This design was run with a modified .lib file in place of the original IHP SG13G2 PDK's. Gate delays, capacitances and power were changed (see the excerpt below), so these are not the results of the original IHP SG13G2. The PDK's .lef, .gds and wire RC files are unchanged.

==> src/rtl/alert_quarantine_logger_if.sv <==
// Alert input, host readout and host clear bundle for the alert quarantine logger.
interface alert_quarantine_logger_if #(
    parameter int DEPTH = 4,
    parameter int CNT_W = 4
);
    logic                       alert_valid;
    logic [1:0]                 alert_module_id;
    logic [3:0]                 alert_addr;
    logic [3:0]                 alert_data;
    logic                       rd_valid;
    logic                       rd_ready;
    logic [1:0]                 rd_module_id;
    logic [3:0]                 rd_addr;
    logic [3:0]                 rd_data;
    logic [$clog2(DEPTH):0]     fifo_count;
    logic                       overflow;
    logic [CNT_W-1:0]           drop_count;
    logic [3:0]                 quarantine;
    logic                       clear_valid;
    logic [1:0]                 clear_id;
    logic                       clear_all;
    logic                       lockdown;
    logic [1:0]                 state;

    modport slave (
        input  alert_valid, alert_module_id, alert_addr, alert_data,
        input  rd_ready, clear_valid, clear_id, clear_all,
        output rd_valid, rd_module_id, rd_addr, rd_data, fifo_count,
        output overflow, drop_count, quarantine, lockdown, state
    );

    modport master (
        output alert_valid, alert_module_id, alert_addr, alert_data,
        output rd_ready, clear_valid, clear_id, clear_all,
        input  rd_valid, rd_module_id, rd_addr, rd_data, fifo_count,
        input  overflow, drop_count, quarantine, lockdown, state
    );
endinterface

==> src/rtl/alert_quarantine_logger.sv <==
// Logs write-monitor alerts into a small FIFO, counts violations per module,
// quarantines repeat offenders and escalates to lockdown.
module alert_quarantine_logger #(
    parameter int DEPTH     = 4,
    parameter int CNT_W     = 4,
    parameter int THRESHOLD = 3,
    parameter int LOCK_MIN  = 2
) (
    input logic clk,
    input logic rst,
    alert_quarantine_logger_if.slave bus
);
    localparam int PW = $clog2(DEPTH);
    localparam int CW = PW + 1;

    typedef struct packed {
        logic [1:0] id;
        logic [3:0] addr;
        logic [3:0] data;
    } alertRec_t;

    typedef enum logic [1:0] {IDLE = 2'd0, LOGGING = 2'd1, LOCKDOWN = 2'd2} state_t;

    alertRec_t        mem [DEPTH];
    alertRec_t        inRec, headNext;
    logic [PW-1:0]    wrPtr, rdPtr, rdPtrNext;
    logic [CW-1:0]    count, countNext;
    logic             full, pop, push, drop, clrAll;
    logic [3:0][CNT_W-1:0] cnt, cntNext;
    logic [3:0]       qNext;
    logic [CNT_W-1:0] dropNext;
    logic             ovfNext, lockHit;
    state_t           state, stateNext;

    assign inRec  = '{id: bus.alert_module_id, addr: bus.alert_addr, data: bus.alert_data};
    assign full   = (count == CW'(DEPTH));
    assign pop    = (count != '0) && bus.rd_ready;
    assign push   = bus.alert_valid && (!full || pop);
    assign drop   = bus.alert_valid && full && !pop;
    assign clrAll = bus.clear_valid && bus.clear_all;

    always_comb begin
        countNext = count;
        if (push && !pop)      countNext = count + 1'b1;
        else if (pop && !push) countNext = count - 1'b1;
        rdPtrNext = pop ? rdPtr + 1'b1 : rdPtr;
        // The head slot may be the one being written this very edge.
        headNext  = (push && wrPtr == rdPtrNext) ? inRec : mem[rdPtrNext];
    end

    always_ff @(posedge clk) begin
        if (push) mem[wrPtr] <= inRec;
    end

    always_ff @(posedge clk) begin
        if (!rst) begin
            wrPtr            <= '0;
            rdPtr            <= '0;
            count            <= '0;
            bus.rd_valid     <= 1'b0;
            bus.rd_module_id <= '0;
            bus.rd_addr      <= '0;
            bus.rd_data      <= '0;
        end else begin
            if (push) wrPtr <= wrPtr + 1'b1;
            rdPtr            <= rdPtrNext;
            count            <= countNext;
            bus.rd_valid     <= (countNext != '0);
            bus.rd_module_id <= (countNext != '0) ? headNext.id   : '0;
            bus.rd_addr      <= (countNext != '0) ? headNext.addr : '0;
            bus.rd_data      <= (countNext != '0) ? headNext.data : '0;
        end
    end

    assign bus.fifo_count = count;

    // A clear beats a same-cycle alert for that module; the alert is still logged.
    always_comb begin
        for (int m = 0; m < 4; m++) begin
            cntNext[m] = cnt[m];
            qNext[m]   = bus.quarantine[m];
            if (bus.clear_valid && (bus.clear_all || bus.clear_id == 2'(m))) begin
                cntNext[m] = '0;
                qNext[m]   = 1'b0;
            end else if (bus.alert_valid && bus.alert_module_id == 2'(m)) begin
                if (cnt[m] != '1) cntNext[m] = cnt[m] + 1'b1;
                if (cntNext[m] >= CNT_W'(THRESHOLD)) qNext[m] = 1'b1;
            end
        end
        ovfNext  = bus.overflow;
        dropNext = bus.drop_count;
        if (clrAll) begin
            ovfNext  = 1'b0;
            dropNext = '0;
        end else if (drop) begin
            ovfNext = 1'b1;
            if (bus.drop_count != '1) dropNext = bus.drop_count + 1'b1;
        end
    end

    always_ff @(posedge clk) begin
        if (!rst) begin
            cnt            <= '0;
            bus.quarantine <= '0;
            bus.overflow   <= 1'b0;
            bus.drop_count <= '0;
        end else begin
            cnt            <= cntNext;
            bus.quarantine <= qNext;
            bus.overflow   <= ovfNext;
            bus.drop_count <= dropNext;
        end
    end

    assign lockHit = ($countones(qNext) >= LOCK_MIN);

    always_comb begin
        stateNext = state;
        case (state)
            IDLE: begin
                if (bus.alert_valid) stateNext = lockHit ? LOCKDOWN : LOGGING;
            end
            LOGGING: begin
                if (lockHit)                                stateNext = LOCKDOWN;
                else if (countNext == '0 && qNext == '0)    stateNext = IDLE;
            end
            LOCKDOWN: begin
                if (clrAll) stateNext = (countNext == '0) ? IDLE : LOGGING;
            end
            default: stateNext = IDLE;
        endcase
    end

    always_ff @(posedge clk) begin
        if (!rst) begin
            state        <= IDLE;
            bus.lockdown <= 1'b0;
        end else begin
            state        <= stateNext;
            bus.lockdown <= (stateNext == LOCKDOWN);
        end
    end

    assign bus.state = state;
endmodule

==> src/flat_wrapper.sv <==
// flat-port wrapper written by rule: the top's interface ports become plain ports
module alert_quarantine_logger_flat 
#(
    parameter int DEPTH     = 4,
    parameter int CNT_W     = 4,
    parameter int THRESHOLD = 3,
    parameter int LOCK_MIN  = 2
)
  (clk, rst, bus_alert_valid, bus_alert_module_id, bus_alert_addr, bus_alert_data, bus_rd_ready, bus_clear_valid, bus_clear_id, bus_clear_all, bus_rd_valid, bus_rd_module_id, bus_rd_addr, bus_rd_data, bus_fifo_count, bus_overflow, bus_drop_count, bus_quarantine, bus_lockdown, bus_state);
  alert_quarantine_logger_if #(.DEPTH(DEPTH), .CNT_W(CNT_W)) bus_i ();
  input logic clk;
  input logic rst;
  input wire logic [$bits(bus_i.alert_valid)-1:0] bus_alert_valid;
  input wire logic [$bits(bus_i.alert_module_id)-1:0] bus_alert_module_id;
  input wire logic [$bits(bus_i.alert_addr)-1:0] bus_alert_addr;
  input wire logic [$bits(bus_i.alert_data)-1:0] bus_alert_data;
  input wire logic [$bits(bus_i.rd_ready)-1:0] bus_rd_ready;
  input wire logic [$bits(bus_i.clear_valid)-1:0] bus_clear_valid;
  input wire logic [$bits(bus_i.clear_id)-1:0] bus_clear_id;
  input wire logic [$bits(bus_i.clear_all)-1:0] bus_clear_all;
  output wire logic [$bits(bus_i.rd_valid)-1:0] bus_rd_valid;
  output wire logic [$bits(bus_i.rd_module_id)-1:0] bus_rd_module_id;
  output wire logic [$bits(bus_i.rd_addr)-1:0] bus_rd_addr;
  output wire logic [$bits(bus_i.rd_data)-1:0] bus_rd_data;
  output wire logic [$bits(bus_i.fifo_count)-1:0] bus_fifo_count;
  output wire logic [$bits(bus_i.overflow)-1:0] bus_overflow;
  output wire logic [$bits(bus_i.drop_count)-1:0] bus_drop_count;
  output wire logic [$bits(bus_i.quarantine)-1:0] bus_quarantine;
  output wire logic [$bits(bus_i.lockdown)-1:0] bus_lockdown;
  output wire logic [$bits(bus_i.state)-1:0] bus_state;
  assign bus_i.alert_valid = bus_alert_valid;
  assign bus_i.alert_module_id = bus_alert_module_id;
  assign bus_i.alert_addr = bus_alert_addr;
  assign bus_i.alert_data = bus_alert_data;
  assign bus_i.rd_ready = bus_rd_ready;
  assign bus_i.clear_valid = bus_clear_valid;
  assign bus_i.clear_id = bus_clear_id;
  assign bus_i.clear_all = bus_clear_all;
  assign bus_rd_valid = bus_i.rd_valid;
  assign bus_rd_module_id = bus_i.rd_module_id;
  assign bus_rd_addr = bus_i.rd_addr;
  assign bus_rd_data = bus_i.rd_data;
  assign bus_fifo_count = bus_i.fifo_count;
  assign bus_overflow = bus_i.overflow;
  assign bus_drop_count = bus_i.drop_count;
  assign bus_quarantine = bus_i.quarantine;
  assign bus_lockdown = bus_i.lockdown;
  assign bus_state = bus_i.state;
  alert_quarantine_logger #(.DEPTH(DEPTH), .CNT_W(CNT_W), .THRESHOLD(THRESHOLD), .LOCK_MIN(LOCK_MIN)) u_core (.clk(clk), .rst(rst), .bus(bus_i));
endmodule
==> config.mk <==
export PLATFORM = ihp-sg13g2
export DESIGN_NAME = alert_quarantine_logger_flat
export DESIGN_NICKNAME = d
export VERILOG_FILES = /design/src/rtl/alert_quarantine_logger_if.sv /design/src/rtl/alert_quarantine_logger.sv /design/src/flat_wrapper.sv
export SDC_FILE = /design/constraint.sdc
export NUM_CORES = 1
export LEC_CHECK = 0
export BUFFER_PORTS_ARGS = -buffer_cell sg13g2_buf_2
export CAP_MARGIN = 20
export CORE_ASPECT_RATIO = 0.9
export CORE_MARGIN = 20
export CORE_UTILIZATION = 34
export CTS_CLUSTER_SIZE = 5
export DETAILED_ROUTE_END_ITERATION = 8
export LIB_FILES = /design/modified/sg13g2_stdcell_typ_1p20V_25C.lib
export MAX_ROUTING_LAYER = Metal4
export PLACE_DENSITY = 0.57
export RECOVER_POWER = 100
export SLEW_MARGIN = 10
export SYNTH_ARGS = -nofsm -noshare
export SYNTH_HDL_FRONTEND = slang
export SYNTH_SLANG_ARGS = --single-unit
==> constraint.sdc <==
create_clock -name clk -period 0.9 [get_ports clk]
set_input_delay 0.225 -clock clk [delete_from_list [all_inputs] [get_ports clk]]
set_output_delay 0.225 -clock clk [all_outputs]
set_load 0.01 [all_outputs]
==> ihp-sg13g2_excerpts/config.mk <==
# Some lines of ihp-sg13g2/config.mk
# A value set with ?= is a default, which the design's own settings replace.
export DONT_USE_CELLS += \
sg13g2_lgcp_1 \
sg13g2_sighold \
sg13g2_slgcp_1 \
sg13g2_dfrbp_2
export CORE_MARGIN ?= 17.5
export PLACE_DENSITY ?= 0.65
export MIN_ROUTING_LAYER    ?= Metal2
export MAX_ROUTING_LAYER    ?= Metal5
==> ihp-sg13g2_excerpts/tech.lef <==
# Some lines of ihp-sg13g2/lef/sg13g2_tech.lef
LAYER Metal2
  TYPE ROUTING ;
  DIRECTION VERTICAL ;
  PITCH 0.48 ;
  WIDTH 0.20 ;
END Metal2
LAYER Metal3
  TYPE ROUTING ;
  DIRECTION HORIZONTAL ;
  PITCH 0.42 ;
  WIDTH 0.20 ;
END Metal3
LAYER Metal4
  TYPE ROUTING ;
  DIRECTION VERTICAL ;
  PITCH 0.48 ;
  WIDTH 0.20 ;
END Metal4
LAYER Metal5
  TYPE ROUTING ;
  DIRECTION HORIZONTAL ;
  PITCH 0.42 ;
  WIDTH 0.20 ;
END Metal5
# Some lines of ihp-sg13g2/lef/sg13g2_stdcell.lef
SITE CoreSite
  CLASS CORE ;
  SIZE 0.48 BY 3.78 ;
END CoreSite
==> ihp-sg13g2_excerpts/setRC.tcl <==
# Some lines of ihp-sg13g2/setRC.tcl
# Resistance in kohm and capacitance in pF, per um of wire. Final timing uses extracted values instead.
set_layer_rc -layer Metal2 -resistance 2.53519E-03 -capacitance 1.69121E-04
set_layer_rc -layer Metal3 -resistance 1.54329E-03 -capacitance 1.82832E-04
set_layer_rc -layer Metal4 -resistance 6.31424E-04 -capacitance 1.66454E-04
set_layer_rc -layer Metal5 -resistance 6.84051E-04 -capacitance 8.57431E-05
set_wire_rc -signal -resistance 2.07259E-03 -capacitance 1.73072E-04
set_wire_rc -clock -resistance 2.48603E-03 -capacitance 1.44812E-04
==> ihp-sg13g2_excerpts/modified/cells.lib <==
/* modified .lib (not the original values) */
/* An excerpt, not the whole library; the values are the modified ones that the flow read. Cells:
   for some kinds of gate, the type with the most instances after synthesis of run 1. It also covers
   part of the worst setup path after synthesis of run 1. Delay tables are given for some arcs of
   that path, cut to the rows and columns near its slews and loads. Where several tables fit an
   arc's edges, the slowest sets its delay; tables that set no delay on this path are left out. The
   other tables are samples, cut to their first index points. Other cells, attributes and tables are
   omitted. */
/* /design/modified/sg13g2_stdcell_typ_1p20V_25C.lib (modified) */
library (sg13g2_stdcell_typ_1p20V_25C) {
  delay_model : table_lookup;
  capacitive_load_unit (1,pf);
  leakage_power_unit : "1pW";
  time_unit : "1ns";
  voltage_unit : "1V";
  input_threshold_pct_fall : 50;
  input_threshold_pct_rise : 50;
  nom_voltage : 1.2;
  output_threshold_pct_fall : 50;
  output_threshold_pct_rise : 50;
  slew_lower_threshold_pct_fall : 20;
  slew_lower_threshold_pct_rise : 20;
  slew_upper_threshold_pct_fall : 80;
  slew_upper_threshold_pct_rise : 80;
  power_lut_template (POWER_7x7ds1) {
    variable_1 : input_transition_time;
    variable_2 : total_output_net_capacitance;
  }
  lu_table_template (TIMING_DELAY_7x7ds1) {
    variable_1 : input_net_transition;
    variable_2 : total_output_net_capacitance;
  }
  power_lut_template (passive_POWER_7x1ds1) {
    variable_1 : input_transition_time;
  }
  cell (sg13g2_a21oi_1) {
    area : 9.072;
    cell_leakage_power : 93.8711;
    pin (Y) {
      direction : "output";
      function : "!((A1*A2)+B1)";
      max_capacitance : 0.3;
      internal_power () {
        related_pin : "B1";
        rise_power (POWER_7x7ds1) {
          index_1 ("0.0186, 0.0966");
          index_2 ("0.001, 0.0234");
          values ( \
            "0.00213864, 0.00256534", \
            "0.00208195, 0.00232801" \
          );
        }
      }
    }
    pin (A1) {
      direction : "input";
      capacitance : 0.002381;
    }
    pin (A2) {
      direction : "input";
      capacitance : 0.0024091;
    }
    pin (B1) {
      direction : "input";
      capacitance : 0.00227385;
    }
  }
  cell (sg13g2_a221oi_1) {
    area : 14.5152;
    pin (Y) {
      direction : "output";
      function : "!((A1*A2)+(B1*B2)+C1)";
      max_capacitance : 0.3;
      timing () {
        related_pin : "B1";
        timing_sense : negative_unate;
        timing_type : combinational;
        when : "(A1 * !A2 * B2 * !C1)";
        cell_rise (TIMING_DELAY_7x7ds1) {
          index_1 ("0.0186, 0.0966, 0.174");
          index_2 ("0.001, 0.0234, 0.039");
          values ( \
            "0.0887551, 0.275496, 0.403422", \
            "0.113558, 0.303134, 0.431615", \
            "0.131675, 0.327283, 0.456087" \
          );
        }
      }
    }
    pin (A1) {
      direction : "input";
      capacitance : 0.00234357;
    }
    pin (A2) {
      direction : "input";
      capacitance : 0.00237195;
    }
    pin (B1) {
      direction : "input";
      capacitance : 0.00231038;
    }
    pin (B2) {
      direction : "input";
      capacitance : 0.00238627;
    }
    pin (C1) {
      direction : "input";
      capacitance : 0.00225616;
    }
  }
  cell (sg13g2_a22oi_1) {
    area : 10.8486;
    pin (Y) {
      direction : "output";
      function : "!((A1*A2)+(B1*B2))";
      max_capacitance : 0.3;
      timing () {
        related_pin : "B2";
        timing_sense : negative_unate;
        timing_type : combinational;
        when : "(A1 * !A2)";
        cell_rise (TIMING_DELAY_7x7ds1) {
          index_1 ("0.0186, 0.0966, 0.174");
          index_2 ("0.001, 0.0234, 0.039");
          values ( \
            "0.0454554, 0.168602, 0.252344", \
            "0.071348, 0.201487, 0.285555", \
            "0.0877921, 0.232843, 0.317754" \
          );
        }
      }
    }
    pin (A1) {
      direction : "input";
      capacitance : 0.00245185;
    }
    pin (A2) {
      direction : "input";
      capacitance : 0.0024456;
    }
    pin (B1) {
      direction : "input";
      capacitance : 0.00239992;
    }
    pin (B2) {
      direction : "input";
      capacitance : 0.00238216;
    }
  }
  cell (sg13g2_and2_1) {
    area : 9.072;
    cell_leakage_power : 68.805;
    pin (X) {
      direction : "output";
      function : "(A*B)";
      max_capacitance : 0.3;
      timing () {
        related_pin : "A";
        timing_sense : positive_unate;
        timing_type : combinational;
        cell_rise (TIMING_DELAY_7x7ds1) {
          index_1 ("0.0186, 0.0966, 0.174");
          index_2 ("0.001, 0.0234, 0.039");
          values ( \
            "0.0682864, 0.139134, 0.184149", \
            "0.101442, 0.173292, 0.218228", \
            "0.123199, 0.195901, 0.241069" \
          );
        }
      }
    }
    pin (A) {
      direction : "input";
      capacitance : 0.00200862;
    }
    pin (B) {
      direction : "input";
      capacitance : 0.00200353;
    }
  }
  cell (sg13g2_buf_1) {
    area : 7.2576;
    cell_leakage_power : 93.7694;
    pin (X) {
      direction : "output";
      function : "A";
      max_capacitance : 0.3;
    }
    pin (A) {
      direction : "input";
      capacitance : 0.00224076;
    }
  }
  cell (sg13g2_buf_2) {
    area : 9.072;
    pin (X) {
      direction : "output";
      function : "A";
      max_capacitance : 0.6;
      timing () {
        related_pin : "A";
        timing_sense : positive_unate;
        timing_type : combinational;
        cell_rise (TIMING_DELAY_7x7ds1) {
          index_1 ("0.0186, 0.0966, 0.174");
          index_2 ("0.001, 0.0468, 0.078");
          values ( \
            "0.0448546, 0.100962, 0.135974", \
            "0.0748067, 0.131778, 0.166752", \
            "0.0941864, 0.152343, 0.18737" \
          );
        }
      }
    }
    pin (A) {
      direction : "input";
      capacitance : 0.00259307;
    }
  }
  cell (sg13g2_dfrbpq_1) {
    area : 48.9888;
    cell_leakage_power : 245.048;
    pin (Q) {
      direction : "output";
      function : "IQ";
      max_capacitance : 0.3;
      timing () {
        related_pin : "CLK";
        timing_sense : non_unate;
        timing_type : rising_edge;
        cell_rise (TIMING_DELAY_7x7ds1) {
          index_1 ("0.0186, 0.0966");
          index_2 ("0.001, 0.0234, 0.039");
          values ( \
            "0.0890978, 0.126287, 0.150977", \
            "0.110513, 0.14803, 0.172786" \
          );
        }
      }
    }
    pin (CLK) {
      direction : "input";
      capacitance : 0.00224344;
      internal_power () {
        rise_power (passive_POWER_7x1ds1) {
          index_1 ("0.0186, 0.0966");
          values ( \
            "0.00938978, 0.00906142" \
          );
        }
      }
    }
    pin (D) {
      direction : "input";
      capacitance : 0.00114989;
    }
    pin (RESET_B) {
      direction : "input";
      capacitance : 0.00412019;
    }
    ff (IQ,IQN) {
      clear : "RESET_B'";
      clocked_on : "CLK";
      next_state : "D";
    }
  }
  cell (sg13g2_inv_1) {
    area : 5.4432;
    cell_leakage_power : 51.0326;
    pin (Y) {
      direction : "output";
      function : "!(A)";
      max_capacitance : 0.3;
      timing () {
        related_pin : "A";
        timing_sense : negative_unate;
        timing_type : combinational;
        cell_rise (TIMING_DELAY_7x7ds1) {
          index_1 ("0.0186, 0.0966, 0.174");
          index_2 ("0.001, 0.0234");
          values ( \
            "0.0180969, 0.0747093", \
            "0.0350534, 0.112094", \
            "0.0435242, 0.141706" \
          );
        }
      }
    }
    pin (A) {
      direction : "input";
      capacitance : 0.00212191;
    }
  }
  cell (sg13g2_mux2_1) {
    area : 18.144;
    cell_leakage_power : 110.853;
    pin (X) {
      direction : "output";
      function : "(!S*A0)+(S*A1)";
      max_capacitance : 0.3;
      timing () {
        related_pin : "A0";
        timing_sense : positive_unate;
        timing_type : combinational;
        cell_rise (TIMING_DELAY_7x7ds1) {
          index_1 ("0.0186, 0.0966, 0.174");
          index_2 ("0.001, 0.0234, 0.039");
          values ( \
            "0.0583219, 0.110455, 0.143224", \
            "0.0845385, 0.136917, 0.169757", \
            "0.102379, 0.155416, 0.188362" \
          );
        }
      }
      internal_power () {
        related_pin : "S";
        rise_power (POWER_7x7ds1) {
          index_1 ("0.0186, 0.0966, 0.174");
          index_2 ("0.001, 0.0234");
          values ( \
            "0.00816909, 0.00851163", \
            "0.00808689, 0.00841206", \
            "0.00805881, 0.00832026" \
          );
        }
      }
    }
    pin (A0) {
      direction : "input";
      capacitance : 0.00264152;
    }
    pin (A1) {
      direction : "input";
      capacitance : 0.00274038;
    }
    pin (S) {
      direction : "input";
      capacitance : 0.00479779;
    }
  }
  cell (sg13g2_nand2b_1) {
    area : 9.072;
    cell_leakage_power : 50.161;
    pin (Y) {
      direction : "output";
      function : "!(!A_N*B)";
      max_capacitance : 0.3;
    }
    pin (A_N) {
      direction : "input";
      capacitance : 0.00172648;
    }
    pin (B) {
      direction : "input";
      capacitance : 0.00232953;
    }
  }
  cell (sg13g2_nand3b_1) {
    area : 12.7008;
    pin (Y) {
      direction : "output";
      function : "!(!A_N*B*C)";
      max_capacitance : 0.3;
      timing () {
        related_pin : "C";
        timing_sense : negative_unate;
        timing_type : combinational;
        cell_fall (TIMING_DELAY_7x7ds1) {
          index_1 ("0.0186, 0.0966, 0.174");
          index_2 ("0.001, 0.0234, 0.039");
          values ( \
            "0.0445737, 0.14527, 0.214249", \
            "0.0630641, 0.167944, 0.237293", \
            "0.0754282, 0.187241, 0.257493" \
          );
        }
      }
    }
    pin (A_N) {
      direction : "input";
      capacitance : 0.00171137;
    }
    pin (B) {
      direction : "input";
      capacitance : 0.00228928;
    }
    pin (C) {
      direction : "input";
      capacitance : 0.00230218;
    }
  }
  cell (sg13g2_nor2_1) {
    area : 7.2576;
    cell_leakage_power : 53.071;
    pin (Y) {
      direction : "output";
      function : "!(A+B)";
      max_capacitance : 0.3;
    }
    pin (A) {
      direction : "input";
      capacitance : 0.00316231;
    }
    pin (B) {
      direction : "input";
      capacitance : 0.00303582;
    }
  }
  cell (sg13g2_nor2b_1) {
    area : 9.072;
    pin (Y) {
      direction : "output";
      function : "!(A+!B_N)";
      max_capacitance : 0.3;
      timing () {
        related_pin : "B_N";
        timing_sense : positive_unate;
        timing_type : combinational;
        cell_fall (TIMING_DELAY_7x7ds1) {
          index_1 ("0.0186, 0.0966");
          index_2 ("0.001, 0.0234");
          values ( \
            "0.0436072, 0.0835601", \
            "0.0683196, 0.109146" \
          );
        }
      }
    }
    pin (A) {
      direction : "input";
      capacitance : 0.00304042;
    }
    pin (B_N) {
      direction : "input";
      capacitance : 0.00235657;
    }
  }
  cell (sg13g2_o21ai_1) {
    area : 9.072;
    cell_leakage_power : 75.984;
    pin (Y) {
      direction : "output";
      function : "!((A1+A2)*B1)";
      max_capacitance : 0.3;
      timing () {
        related_pin : "A1";
        timing_sense : negative_unate;
        timing_type : combinational;
        cell_rise (TIMING_DELAY_7x7ds1) {
          index_1 ("0.0186, 0.0966, 0.174");
          index_2 ("0.001, 0.0234, 0.039");
          values ( \
            "0.0681783, 0.2281, 0.337604", \
            "0.0972553, 0.261153, 0.370945", \
            "0.116162, 0.28944, 0.399635" \
          );
        }
      }
    }
    pin (A1) {
      direction : "input";
      capacitance : 0.00300068;
    }
    pin (A2) {
      direction : "input";
      capacitance : 0.00297313;
    }
    pin (B1) {
      direction : "input";
      capacitance : 0.00285657;
    }
  }
  cell (sg13g2_or3_1) {
    area : 12.7008;
    cell_leakage_power : 62.1807;
    pin (X) {
      direction : "output";
      function : "(A+B+C)";
      max_capacitance : 0.3;
      timing () {
        related_pin : "A";
        timing_sense : positive_unate;
        timing_type : combinational;
        cell_rise (TIMING_DELAY_7x7ds1) {
          index_1 ("0.0186, 0.0966, 0.174");
          index_2 ("0.001, 0.0234, 0.039");
          values ( \
            "0.0464806, 0.0951818, 0.126653", \
            "0.0759182, 0.124903, 0.156346", \
            "0.0959321, 0.145704, 0.177119" \
          );
        }
      }
    }
    pin (A) {
      direction : "input";
      capacitance : 0.00207538;
    }
    pin (B) {
      direction : "input";
      capacitance : 0.0020221;
    }
    pin (C) {
      direction : "input";
      capacitance : 0.00192246;
    }
  }
  cell (sg13g2_tiehi) {
    area : 7.2576;
    cell_leakage_power : 25.5491;
    pin (L_HI) {
      direction : "output";
      function : "1";
    }
  }
  cell (sg13g2_xnor2_1) {
    area : 14.5152;
    cell_leakage_power : 124.651;
    pin (Y) {
      direction : "output";
      function : "!(A^B)";
      max_capacitance : 0.3;
      timing () {
        related_pin : "A";
        timing_sense : non_unate;
        timing_type : combinational;
        cell_rise (TIMING_DELAY_7x7ds1) {
          index_1 ("0.0186, 0.0966, 0.174");
          index_2 ("0.001, 0.0234, 0.039");
          values ( \
            "0.0565719, 0.193872, 0.287401", \
            "0.0852153, 0.227326, 0.321234", \
            "0.103009, 0.256222, 0.350941" \
          );
        }
      }
    }
    pin (A) {
      direction : "input";
      capacitance : 0.00573423;
    }
    pin (B) {
      direction : "input";
      capacitance : 0.00519008;
    }
  }
}
The following results are with the modified .lib, not the original.
After elaboration in Yosys (flattened, before gate mapping)
Memories as Yosys holds them, arrays and structs flattened. A register that Yosys moved wholly into a read port is not among the register bits.
Cells that the tools add are included.
{"block": "word_totals", "in_bits": 18, "output_inout_bits": 26, "ramBits": 40, "regBits": 36, "n_memories": 1}
{"name": "u_core.mem", "depth": 4, "width": 10, "rd": 1, "rd_ports_with_merged_regs": 1, "wr": 1, "line_no": "alert_quarantine_logger.sv:24", "text": "alertRec_t mem [DEPTH];"}
{"block": "classes", "n_bitwise": 1, "eq_ne": 15, "n_mux": 36, "add_sub_neg": 12, "n_reduce_logical": 39, "magnitude_cmp": 5}
{"operator": "$mux W4", "n": 12}
{"operator": "$add A32 B32 Y32", "n": 1}
{"operator": "$ge A32 B3 Y1 const B", "n": 1}
{"operator": "$add A4 B1 Y4 const B", "n": 5}
{"operator": "$ne A4 B4 Y1 const B", "n": 5}
{"operator": "$ge A4 B2 Y1 const B", "n": 4}
{"operator": "$logic_and A1 B1 Y1", "n": 16}
{"operator": "$mux W1", "n": 15}
{"operator": "$eq A2 B2 Y1 const B", "n": 6}
{"operator": "$mux W2", "n": 6}
{"operator": "$reduce_or A2 Y1", "n": 5}
{"operator": "$eq A2 B1 Y1 const B", "n": 3}
{"operator": "$logic_not A2 Y1", "n": 3}
{"operator": "$mux W3", "n": 2}
{"operator": "$pmux W2 S3", "n": 1}
{"operator": "$reduce_bool A3 Y1", "n": 2}
{"operator": "$logic_or A1 B1 Y1", "n": 5}
{"operator": "$add A1 B1 Y2", "n": 2}
{"operator": "$add A2 B1 Y2 const B", "n": 2}
{"operator": "$logic_not A1 Y1", "n": 4}
{"operator": "$logic_not A4 Y1", "n": 1}
{"operator": "$reduce_and A2 Y1", "n": 2}
{"operator": "$add A3 B1 Y3 const B", "n": 1}
{"operator": "$eq A3 B3 Y1 const B", "n": 1}
{"operator": "3 further kinds", "n": 3}

Longest topological paths before layout
Gate-level depths: netlist of run 1.
{"block": "logic_depth", "word_depth": 15, "mapped_depth": 9, "depth_no_buf": 6}

Worst setup path after synthesis of run 1
No wires, ideal clock.
{"block": "synth_timing", "path_type": "in2reg", "start": "in bus_rd_ready", "end": "reg, netlist name u_core.bus.rd_module_id[1]", "setup_ns": 0.070, "path_slack_ns": -0.054, "t_arrival_ns": 0.883, "required_ns": 0.830, "cell_stages": 9, "cell_sequence": "buf_2 -> nor2b_1 -> a221oi_1 -> buf_2 -> nand3b_1 -> a22oi_1 -> buf_4 -> nand2_2 -> a21oi_2"}
{"block": "synth_between", "elab_chain_len": 10}
{"item": "start: declaration", "line_no": "flat_wrapper.sv:17", "text": "input wire logic [$bits(bus_i.rd_ready)-1:0] bus_rd_ready;"}
{"item": "$logic_and A1 B1 Y1 (*)", "line_no": "alert_quarantine_logger.sv:37", "text": "assign pop = (count != '0) && bus.rd_ready;"}
{"item": "$logic_or A1 B1 Y1", "line_no": "alert_quarantine_logger.sv:38", "text": "assign push = bus.alert_valid && (!full || pop);"}
{"item": "$logic_and A1 B1 Y1", "line_no": "alert_quarantine_logger.sv:38"}
{"item": "$logic_not A1 Y1", "line_no": "alert_quarantine_logger.sv:45", "text": "else if (pop && !push) countNext = count - 1'b1;"}
{"item": "$logic_and A1 B1 Y1", "line_no": "alert_quarantine_logger.sv:45"}
{"item": "$mux W3", "line_no": "alert_quarantine_logger.sv:45"}
{"item": "$mux W3", "line_no": "alert_quarantine_logger.sv:44", "text": "if (push && !pop) countNext = count + 1'b1;"}
{"item": "$reduce_bool A3 Y1", "line_no": "alert_quarantine_logger.sv:69", "text": "bus.rd_module_id <= (countNext != '0) ? headNext.id : '0;"}
{"item": "$reduce_and A2 Y1 (no source line)"}
{"item": "$logic_not A1 Y1 (no source line)"}
Every way passes the cells marked *; elsewhere a longest branch is shown, timed or not.
A chain may end at the register's enable or synchronous reset.

Final worst setup path of run 1
{"block": "layout_timing", "start": "reg u_core.count[2], in the netlist u_core.bus.fifo_count[2]", "end": "reg, netlist name u_core.bus.rd_module_id[0]"}
{"block": "layout_between", "elab_chain_len": 11}
{"item": "start: declaration", "line_no": "alert_quarantine_logger.sv:27", "text": "logic [CW-1:0] count, countNext;"}
{"item": "start signal: assignment", "line_no": "alert_quarantine_logger.sv:67", "text": "count <= countNext;"}
{"item": "$eq A3 B3 Y1 / $reduce_bool A3 Y1 (equally long branches)", "line_no": "alert_quarantine_logger.sv:36, alert_quarantine_logger.sv:37"}
{"item": "$logic_not A1 Y1 / $logic_and A1 B1 Y1 (equally long branches)", "line_no": "alert_quarantine_logger.sv:38, alert_quarantine_logger.sv:37"}
{"item": "$logic_or A1 B1 Y1", "line_no": "alert_quarantine_logger.sv:38"}
{"item": "$logic_and A1 B1 Y1", "line_no": "alert_quarantine_logger.sv:38"}
{"item": "$logic_not A1 Y1", "line_no": "alert_quarantine_logger.sv:45"}
{"item": "$logic_and A1 B1 Y1", "line_no": "alert_quarantine_logger.sv:45"}
{"item": "$mux W3", "line_no": "alert_quarantine_logger.sv:45"}
{"item": "$mux W3", "line_no": "alert_quarantine_logger.sv:44"}
{"item": "$reduce_bool A3 Y1", "line_no": "alert_quarantine_logger.sv:69"}
{"item": "$reduce_and A2 Y1 (no source line)"}
{"item": "$logic_not A1 Y1 (no source line)"}
Several ways; a longest one is shown, not always the timed one.

The excerpt's cells in the synthesized netlist of run 1
{"lib_cell": "dfrbpq_1", "n": 85, "total_area_um2": 4164.0}
{"lib_cell": "mux2_1", "n": 39, "total_area_um2": 707.6}
{"lib_cell": "a21oi_1", "n": 31, "total_area_um2": 281.2}
{"lib_cell": "o21ai_1", "n": 31, "total_area_um2": 281.2}
{"lib_cell": "inv_1", "n": 25, "total_area_um2": 136.1}
{"lib_cell": "nor2_1", "n": 21, "total_area_um2": 152.4}
{"lib_cell": "nand2b_1", "n": 15, "total_area_um2": 136.1}
{"lib_cell": "nor2b_1", "n": 12, "total_area_um2": 108.9}
{"lib_cell": "buf_1", "n": 9, "total_area_um2": 65.3}
{"lib_cell": "and2_1", "n": 8, "total_area_um2": 72.6}
{"lib_cell": "nand3b_1", "n": 4, "total_area_um2": 50.8}
{"lib_cell": "or3_1", "n": 3, "total_area_um2": 38.1}
{"lib_cell": "a22oi_1", "n": 3, "total_area_um2": 32.5}
{"lib_cell": "buf_2", "n": 3, "total_area_um2": 27.2}
{"lib_cell": "a221oi_1", "n": 2, "total_area_um2": 29.0}
{"lib_cell": "xnor2_1", "n": 2, "total_area_um2": 29.0}
{"lib_cell": "tiehi", "n": 1, "total_area_um2": 7.3}
{"lib_cell": "types not in the excerpt (15)", "n": 92, "total_area_um2": 1262.8}
{"lib_cell": "all cells", "n": 386, "total_area_um2": 7582.3}

Cell delays on the worst setup path before layout of run 1
No wires, ideal clock.
{"block": "synth_path_start", "path_type": "in2reg", "input_arrival_ns": 0.2250}
{"lib_cell": "buf_2", "pins": "A->X", "edges": "fall->fall", "in_slew_ns": 0.0000, "fanout": 10, "output_load_pF": 0.0244, "cell_delay_ns": 0.0670}
{"lib_cell": "nor2b_1", "pins": "B_N->Y", "edges": "fall->fall", "in_slew_ns": 0.0394, "fanout": 1, "output_load_pF": 0.0023, "cell_delay_ns": 0.0526}
{"lib_cell": "a221oi_1", "pins": "B1->Y", "edges": "fall->rise", "in_slew_ns": 0.0165, "fanout": 1, "output_load_pF": 0.0026, "cell_delay_ns": 0.1017}
{"lib_cell": "buf_2", "pins": "A->X", "edges": "rise->rise", "in_slew_ns": 0.0960, "fanout": 4, "output_load_pF": 0.0221, "cell_delay_ns": 0.1008}
{"lib_cell": "nand3b_1", "pins": "C->Y", "edges": "rise->fall", "in_slew_ns": 0.0465, "fanout": 1, "output_load_pF": 0.0023, "cell_delay_ns": 0.0573}
{"lib_cell": "a22oi_1", "pins": "B2->Y", "edges": "fall->rise", "in_slew_ns": 0.0401, "fanout": 2, "output_load_pF": 0.0065, "cell_delay_ns": 0.0830}
{"lib_cell": "buf_4", "pins": "A->X", "edges": "rise->rise", "in_slew_ns": 0.0894, "fanout": 10, "output_load_pF": 0.0458, "cell_delay_ns": 0.1167}
{"lib_cell": "nand2_2", "pins": "B->Y", "edges": "rise->fall", "in_slew_ns": 0.0508, "fanout": 1, "output_load_pF": 0.0046, "cell_delay_ns": 0.0383}
{"lib_cell": "a21oi_2", "pins": "A1->Y", "edges": "fall->rise", "in_slew_ns": 0.0221, "fanout": 1, "output_load_pF": 0.0011, "cell_delay_ns": 0.0411}
{"block": "synth_capture", "t_arrival_ns": 0.8834, "required_ns": 0.8298, "path_slack_ns": -0.0536}

The following results are with the modified .lib, not the original.
==> results of run 1 <==
-- cell families after synthesis --
kind of cell              share of synthesized area, %
AOI/OAI and AO/OA                                 10.7
and+or+nand+nor                                   15.2
other                                           0.0957
xor gates and xnor gates                         0.383
buffers and inverters                             4.40
muxes                                             14.4
DFF                                               54.9
-- power groups by stage --
stage | sequential (mW) | clock (mW) | combinational, mW
after floorplan | 5.36 | 0 | 1.02
after detailed placement | 5.43 | 0 | 1.41
after CTS | 5.40 | 3.52 | 1.43
after global routing | 5.45 | 3.64 | 1.56
after global placement | 5.42 | 0 | 1.39
final | 5.39 | 3.42 | 1.42
-- cell usage in the layout (no fill, tap or decap) --
| master | instances |
|---|---|
| nand2b_1 | 15 |
| buf_8 | 5 |
| nand4_1 | 3 |
| nand2_2 | 10 |
| nor2_1 | 20 |
| xnor2_1 | 2 |
| tiehi | 85 |
| buf_16 | 16 |
| a221oi_1 | 2 |
| nand3_1 | 12 |
| a21o_1 | 2 |
| nor2_2 | 1 |
| buf_4 | 9 |
| inv_1 | 25 |
| and4_1 | 1 |
| or2_1 | 1 |
| mux2_1 | 39 |
| or3_1 | 3 |
| nor3_1 | 13 |
| a21oi_1 | 31 |
| nor4_1 | 2 |
| and3_1 | 2 |
| or4_1 | 1 |
| buf_1 | 54 |
| nor3_2 | 4 |
| nor2b_1 | 12 |
| nand3b_1 | 4 |
| dfrbpq_1 | 82 |
| nand2_1 | 14 |
| a21oi_2 | 11 |
| o21ai_1 | 31 |
| and2_1 | 8 |
| buf_2 | 56 |
| a22oi_1 | 3 |
| mux4_1 | 10 |
| dfrbpq_2 | 3 |
-- state kept, by name, summed over array words and instances (netlist names) --
| register | cells |
|---|---|
| u_core.bus.overflow | 1 |
| u_core.bus.state | 2 |
| u_core.mem | 40 |
| u_core.rdPtr | 2 |
| u_core.bus.rd_valid | 1 |
| u_core.bus.quarantine | 4 |
| u_core.bus.rd_module_id | 2 |
| u_core.bus.fifo_count | 3 |
| u_core.bus.rd_data | 4 |
| u_core.cnt | 16 |
| u_core.bus.drop_count | 4 |
| u_core.bus.rd_addr | 4 |
| u_core.wrPtr | 2 |
-- path summary, 6_finish.rpt --
check | start | endpoint | slack [ns] | cells after the start
worst max-delay path | u_core.bus.fifo_count[2]$_SDFF_PN0_ | u_core.bus.rd_module_id[0]$_SDFF_PN0_ | -0.03 | 8
worst min-delay path | rst | u_core.bus.overflow$_SDFFE_PP0P_ | 0.14 | 3
worst max register to register | u_core.bus.fifo_count[2]$_SDFF_PN0_ | u_core.bus.rd_module_id[0]$_SDFF_PN0_ | -0.03 | 8
worst min register to register | u_core.mem[3][8]$_DFFE_PP_ | u_core.mem[3][8]$_DFFE_PP_ | 0.18 | 2
-- area by class of cell --
cell class | count | area share, %
Timing Repair Buffer | 112 | 10.5
Clock buffer | 28 | 8.37
Multi-Input combinational cell | 257 | 31.4
Tie cell | 85 | 6.23
Sequential cell | 85 | 42.1
Inverter | 25 | 1.37
-- repair_timing --
action                                  4_1_cts  5_1_grt
endpoints found under the hold margin         0        0
resized for setup                             1       12
pin swaps                                    11        8
endpoints found under the setup margin       10       53
setup buffers                                 2        4
-- worst reg2reg max path: cells and delay by family (launching register included) --
| kind | cells | stage delay [ns] |
|---|---|---|
| AO/OA/AOI/OAI | 2 | 0.17 |
| buffers and inverters | 3 | 0.27 |
| flip-flops | 1 | 0.10 |
| multiplexers | 1 | 0.17 |
| AND/OR/NAND/NOR | 2 | 0.14 |
-- layer usage --
layer   share of wire (%)  wire, microns  vias up
Metal4                1.9            248        0
Metal3                 45           5770       52
Metal2                 53           6740     1346
Metal1                  -              -     1750
Metal5                  0              0        -
-- metrics by stage --
step | utilization (%) | setup WS, ns | instances
after CTS | 46.0 | -0.0230 | 588
after floorplan | - | -0.0384 | 470
after global routing | 46.4 | -0.112 | 592
final | 46.4 | -0.0315 | 592
after global placement | 42.0 | -0.129 | 558
after detailed placement | 42.0 | -0.161 | 558
==> impl_metrics.tcl, run 1 <==
set metrics [dict create \
    cp_max_fo 5 \
    grt_use_metal2_pct 11.7 \
    clock-sinks 85 \
    yosysTopAreaCellShare_pct 54.9 \
    fillers 1262 \
    hold_path.class "input pin to register" \
    antenna_found_initial 0 \
    grt_pass1_vias 3369 \
    slew_headroom_pct 92.7 \
    synth_area_per_cell_sq_um 19.6 \
    power_mw 10.2 \
    grt_usage_pct 6.80 \
    cp_num_buf_inv 3 \
    netlist_area_sq_mm 0.00758 \
    start_util_pct 35.5 \
    swShare_pct 18.8 \
    row_count 36 \
    power_frac_comb_pct 13.9 \
    clock_skew_ns 0.0124 \
    crit_type "register to register" \
    gp_congestion 0.624 \
    nets 601 \
    die_y_microns 182 \
    avgViaCountPerCell 5.32 \
    tightestPinTransition_ns 0.184 \
    cts-root-buf "buf_8" \
    dpl_cell_area_sq_mm 0.00898 \
    startpoint_type "register" \
    grt-busiest-layer "Metal2" \
    hold_viol_final 0 \
    synthTopCellsByArea "dfrbpq_1, mux2_1, mux4_1, a21oi_1, o21ai_1" \
    finalSetupTns_ns -0.246 \
    dp_hpwl_mm 9.72 \
    ys.flop_type "dfrbpq_1" \
    grt_max_degree 17 \
    setup_violations 10 \
    drt-initial-drc-count 138 \
    fin_ws_ns -0.0315 \
    cts_buffers 17 \
    cts_max_path_buffers 2 \
    antenna_left 0 \
    slowest_delay_ns 0.17 \
    synth_most_common_cell "dfrbpq_1" \
    multi_input_area_sq_mm 0.00311 \
    wl_per_cell_microns 21.6 \
    num_vias 3148 \
    crit_required_ns 1.05 \
    synth_top_area_cell "dfrbpq_1" \
    period_minus_slack_ns 0.931 \
    status "finished, violations left" \
    clkLatencyLatePin_ns 0.23 \
    ioPinCount 44 \
    grt_pass1_wl_mm 20.4 \
    critPathSlowestCell "mux4_1" \
    cp_cell_sequence "or3_1, a221oi_1, buf_2, buf_1, buf_4, mux4_1, nand2b_1, a21oi_2" \
    dieWidth_microns 197 \
    violations "max-fanout violations, negative setup slack" \
    drive_gt1_share_pct 19.4 \
    rsz0062_at_grt "yes" \
    cp-end-kind "register" \
    cts.reportedPaths.clkPinSlew_ns 0.02 \
    cap_violations 0 \
    holdWs_ns 0.139 \
    clkPwrFrac_pct 33.4 \
    drtPass1Iterations 4 \
    p_leak_nw 366 \
    seq_area_sq_mm 0.00417 \
    use_metal3_pct 8.24 \
    vdd_ir_drop_max_uv 17700 \
    holdBufCountCts 0 \
    final_area_sq_mm 0.00991 \
    use_metal4_pct 0.0737 \
    drc 0 \
    io_buffers 43 \
    p_sw_mw 1.92 \
    critical_path.top_delay_family "buffers and inverters" \
    nWellTaps 0 \
    grt-ovfl-total 0 \
    netlist_top_cells_count "dfrbpq_1, mux2_1, a21oi_1, o21ai_1, inv_1" \
    htree_levels 4 \
    ys_ff_latch 85 \
    synth_warnings 1 \
    final.period_utilization_pct 103 \
    insertedDiodeCount 0 \
    core_sq_mm 0.0214 \
    drv_fanout 1 \
    arrival_ns 1.08 \
    drt_wl_total_mm 12.8 \
    p_seq_share_pct 52.7 \
    synth_cells 386 \
    fmax_mhz 1070 \
    cts_tree "built" \
    drv_slew 0 \
    syn2layout_area_growth_pct 30.7 \
    yosysSeqAreaShare_pct 54.9 \
    p_int_mw 8.31 \
    p_per_area_mw_per_mm2 1030 \
    yosysUniqueCellTypes 32 \
    die_area_sq_mm 0.0359 \
]
(Power assumes the default switching activity.)
==> run 2: changes to the inputs <==
--- a/config.mk
+++ b/config.mk
@@ -9,12 +9,12 @@
 export CAP_MARGIN = 20
 export CORE_ASPECT_RATIO = 0.9
 export CORE_MARGIN = 20
-export CORE_UTILIZATION = 34
+export CORE_UTILIZATION = 53
 export CTS_CLUSTER_SIZE = 5
 export DETAILED_ROUTE_END_ITERATION = 8
 export LIB_FILES = /design/modified/sg13g2_stdcell_typ_1p20V_25C.lib
 export MAX_ROUTING_LAYER = Metal4
-export PLACE_DENSITY = 0.57
+export PLACE_DENSITY = 0.81
 export RECOVER_POWER = 100
 export SLEW_MARGIN = 10
 export SYNTH_ARGS = -nofsm -noshare
The following results are with the modified .lib, not the original.
==> run 2 against run 1 <==
Effect of this change:
- the run still ends with max-fanout violations, negative setup slack unresolved
- global-route usage rose by 2.9 points
- first-iteration DRC count rose by 49%
- routed wire length fell by 0.91%
- final area fell by 3.5%
- clock-buffer cell count did not move
- critical path type unchanged
- largest power group unchanged
==> impl_metrics.tcl, run 2 (synthesized netlist as in run 1, its figures left out) <==
set metrics [dict create \
    fin_ws_ns -0.0229 \
    rsz0062_at_grt "yes" \
    cts_tree "built" \
    drc 0 \
    core_sq_mm 0.0138 \
    layout_common_cells "tiehi, dfrbpq_1, buf_1, buf_2, mux2_1" \
    slew_headroom_pct 92.8 \
    nets 604 \
    setup_violations 10 \
    cp_cell_sequence "or3_1, a221oi_1, buf_2, nand3b_1, a22oi_1, buf_4, buf_8, nand2b_1, a21oi_2" \
    grt_max_degree 17 \
    vdd_ir_drop_max_uv 12400 \
    drt-initial-drc-count 205 \
    row_count 29 \
    holdWs_ns 0.104 \
    drv_slew 0 \
    io_buffers 43 \
    layout_commonest_cell "tiehi" \
    cts_max_path_buffers 2 \
    cp_max_fo 8 \
    tightestPinTransition_ns 0.180 \
    wl_per_cell_microns 21.3 \
    antenna_found_initial 0 \
    clkPwrFrac_pct 23.8 \
    drt_wl_total_mm 12.6 \
    antenna_left 0 \
    drtPass1Iterations 5 \
    final.period_utilization_pct 103 \
    grt_pass1_vias 3356 \
    insertedDiodeCount 0 \
    cts-root-buf "buf_4" \
    clock-sinks 85 \
    top_register "u_core.mem" \
    p_int_mw 7.22 \
    die_area_sq_mm 0.0255 \
    slowest_delay_ns 0.13 \
    largest_register_ffs 40 \
    arrival_ns 1.11 \
    grt_pass1_wl_mm 20.5 \
    holdBufCountCts 0 \
    p_per_area_mw_per_mm2 940 \
    power_frac_comb_pct 16.2 \
    hold_viol_final 0 \
    status "finished, violations left" \
    clock_skew_ns 0.00405 \
    crit_required_ns 1.09 \
    ioPinCount 44 \
    grt_usage_pct 9.70 \
    finalSetupTns_ns -0.138 \
    cts_buffers 17 \
    p_seq_share_pct 60.1 \
    p_leak_nw 165 \
    fmax_mhz 1080 \
    top_regs "u_core.mem x40, u_core.cnt x16" \
    dieWidth_microns 166 \
    drv_fanout 1 \
    num_vias 3218 \
    period_minus_slack_ns 0.923 \
    avgViaCountPerCell 5.41 \
    nWellTaps 0 \
    crit_type "register to register" \
    violations "max-fanout violations, negative setup slack" \
    die_y_microns 153 \
    cts.reportedPaths.clkPinSlew_ns 0.03 \
    clkLatencyLatePin_ns 0.26 \
    p_sw_mw 1.76 \
    grt-ovfl-total 0 \
    swShare_pct 19.6 \
    dp_hpwl_mm 9.39 \
    htree_levels 4 \
    cp-end-kind "register" \
    gp_congestion 0.602 \
    cap_violations 0 \
    start_util_pct 55.0 \
    startpoint_type "register" \
    syn2layout_area_growth_pct 26.0 \
    critPathSlowestCell "a221oi_1" \
    hold_path.class "input pin to register" \
    drive_gt1_share_pct 18.2 \
]
[run 2: cell types whose count changed in the layout (fill, tap and decap cells not counted), sizes merged]
| cell | before | now |
|---|---|---|
| buf | 140 | 143 |
[run 2: critical path, delay by kind of cell, from the launching register on]
family | cells | cell delay [ns]
flops | 1 | 0.11
simple gates | 3 | 0.22
buf+inv | 3 | 0.28
compound gates | 3 | 0.24
[run 2: layout make-up]
class	count	area (sq um)
inverter	25	136
tie	85	617
fill	616	4230
multi-input combinational	257	3100
sequential	85	4170
timing repair buffer	115	1060
clock buffer	28	472
[run 2: path summary, 6_finish.rpt]
kind	depth (start not counted)	endpoint	slack (ns)	from
max	9	u_core.bus.rd_data[3]$_SDFF_PN0_	-0.02	u_core.bus.fifo_count[1]$_SDFF_PN0_
min	3	u_core.bus.overflow$_SDFFE_PP0P_	0.10	rst
max reg2reg	9	u_core.bus.rd_data[3]$_SDFF_PN0_	-0.02	u_core.bus.fifo_count[1]$_SDFF_PN0_
min reg2reg	2	u_core.mem[3][8]$_DFFE_PP_	0.18	u_core.mem[3][8]$_DFFE_PP_
[run 2: repair_timing]
action / in CTS / in global routing
pin swaps: 13 / 8
resized for setup: 9 / 7
setup buffers: 4 / 4
endpoints found under the setup margin: 10 / 50
[run 2: power groups by stage]
stage	clock network (mW)	registers, mW	logic, mW
2_1_floorplan	0	5.36	1.02
6_report	2.14	5.40	1.45
4_1_cts	2.18	5.40	1.44
5_1_grt	2.32	5.45	1.59
3_5_place_dp	0	5.43	1.37
3_3_place_gp	0	5.39	1.33
[run 2: per-layer routing]
metal	track usage, %	vias up	wire, microns
Metal1	-	1757	-
Metal2	19.4	1385	7450
Metal3	9.68	76	4840
Metal4	0	0	353
Metal5	-	-	0
[run 2: per-stage QoR]
step | instances | instance area (sq um) | setup slack [ns] | total power, mW | util, %
6_report | 595 | 9560 | -0.0229 | 8.98 | 69.3
5_1_grt | 595 | 9560 | -0.0892 | 9.35 | 69.3
4_1_cts | 591 | 9500 | -0.0389 | 9.02 | 68.9
3_5_place_dp | 559 | 8940 | -0.229 | 6.80 | 64.8
3_3_place_gp | 559 | 8940 | -0.174 | 6.73 | 64.8
2_1_floorplan | 470 | 8230 | -0.0384 | 6.37 | -
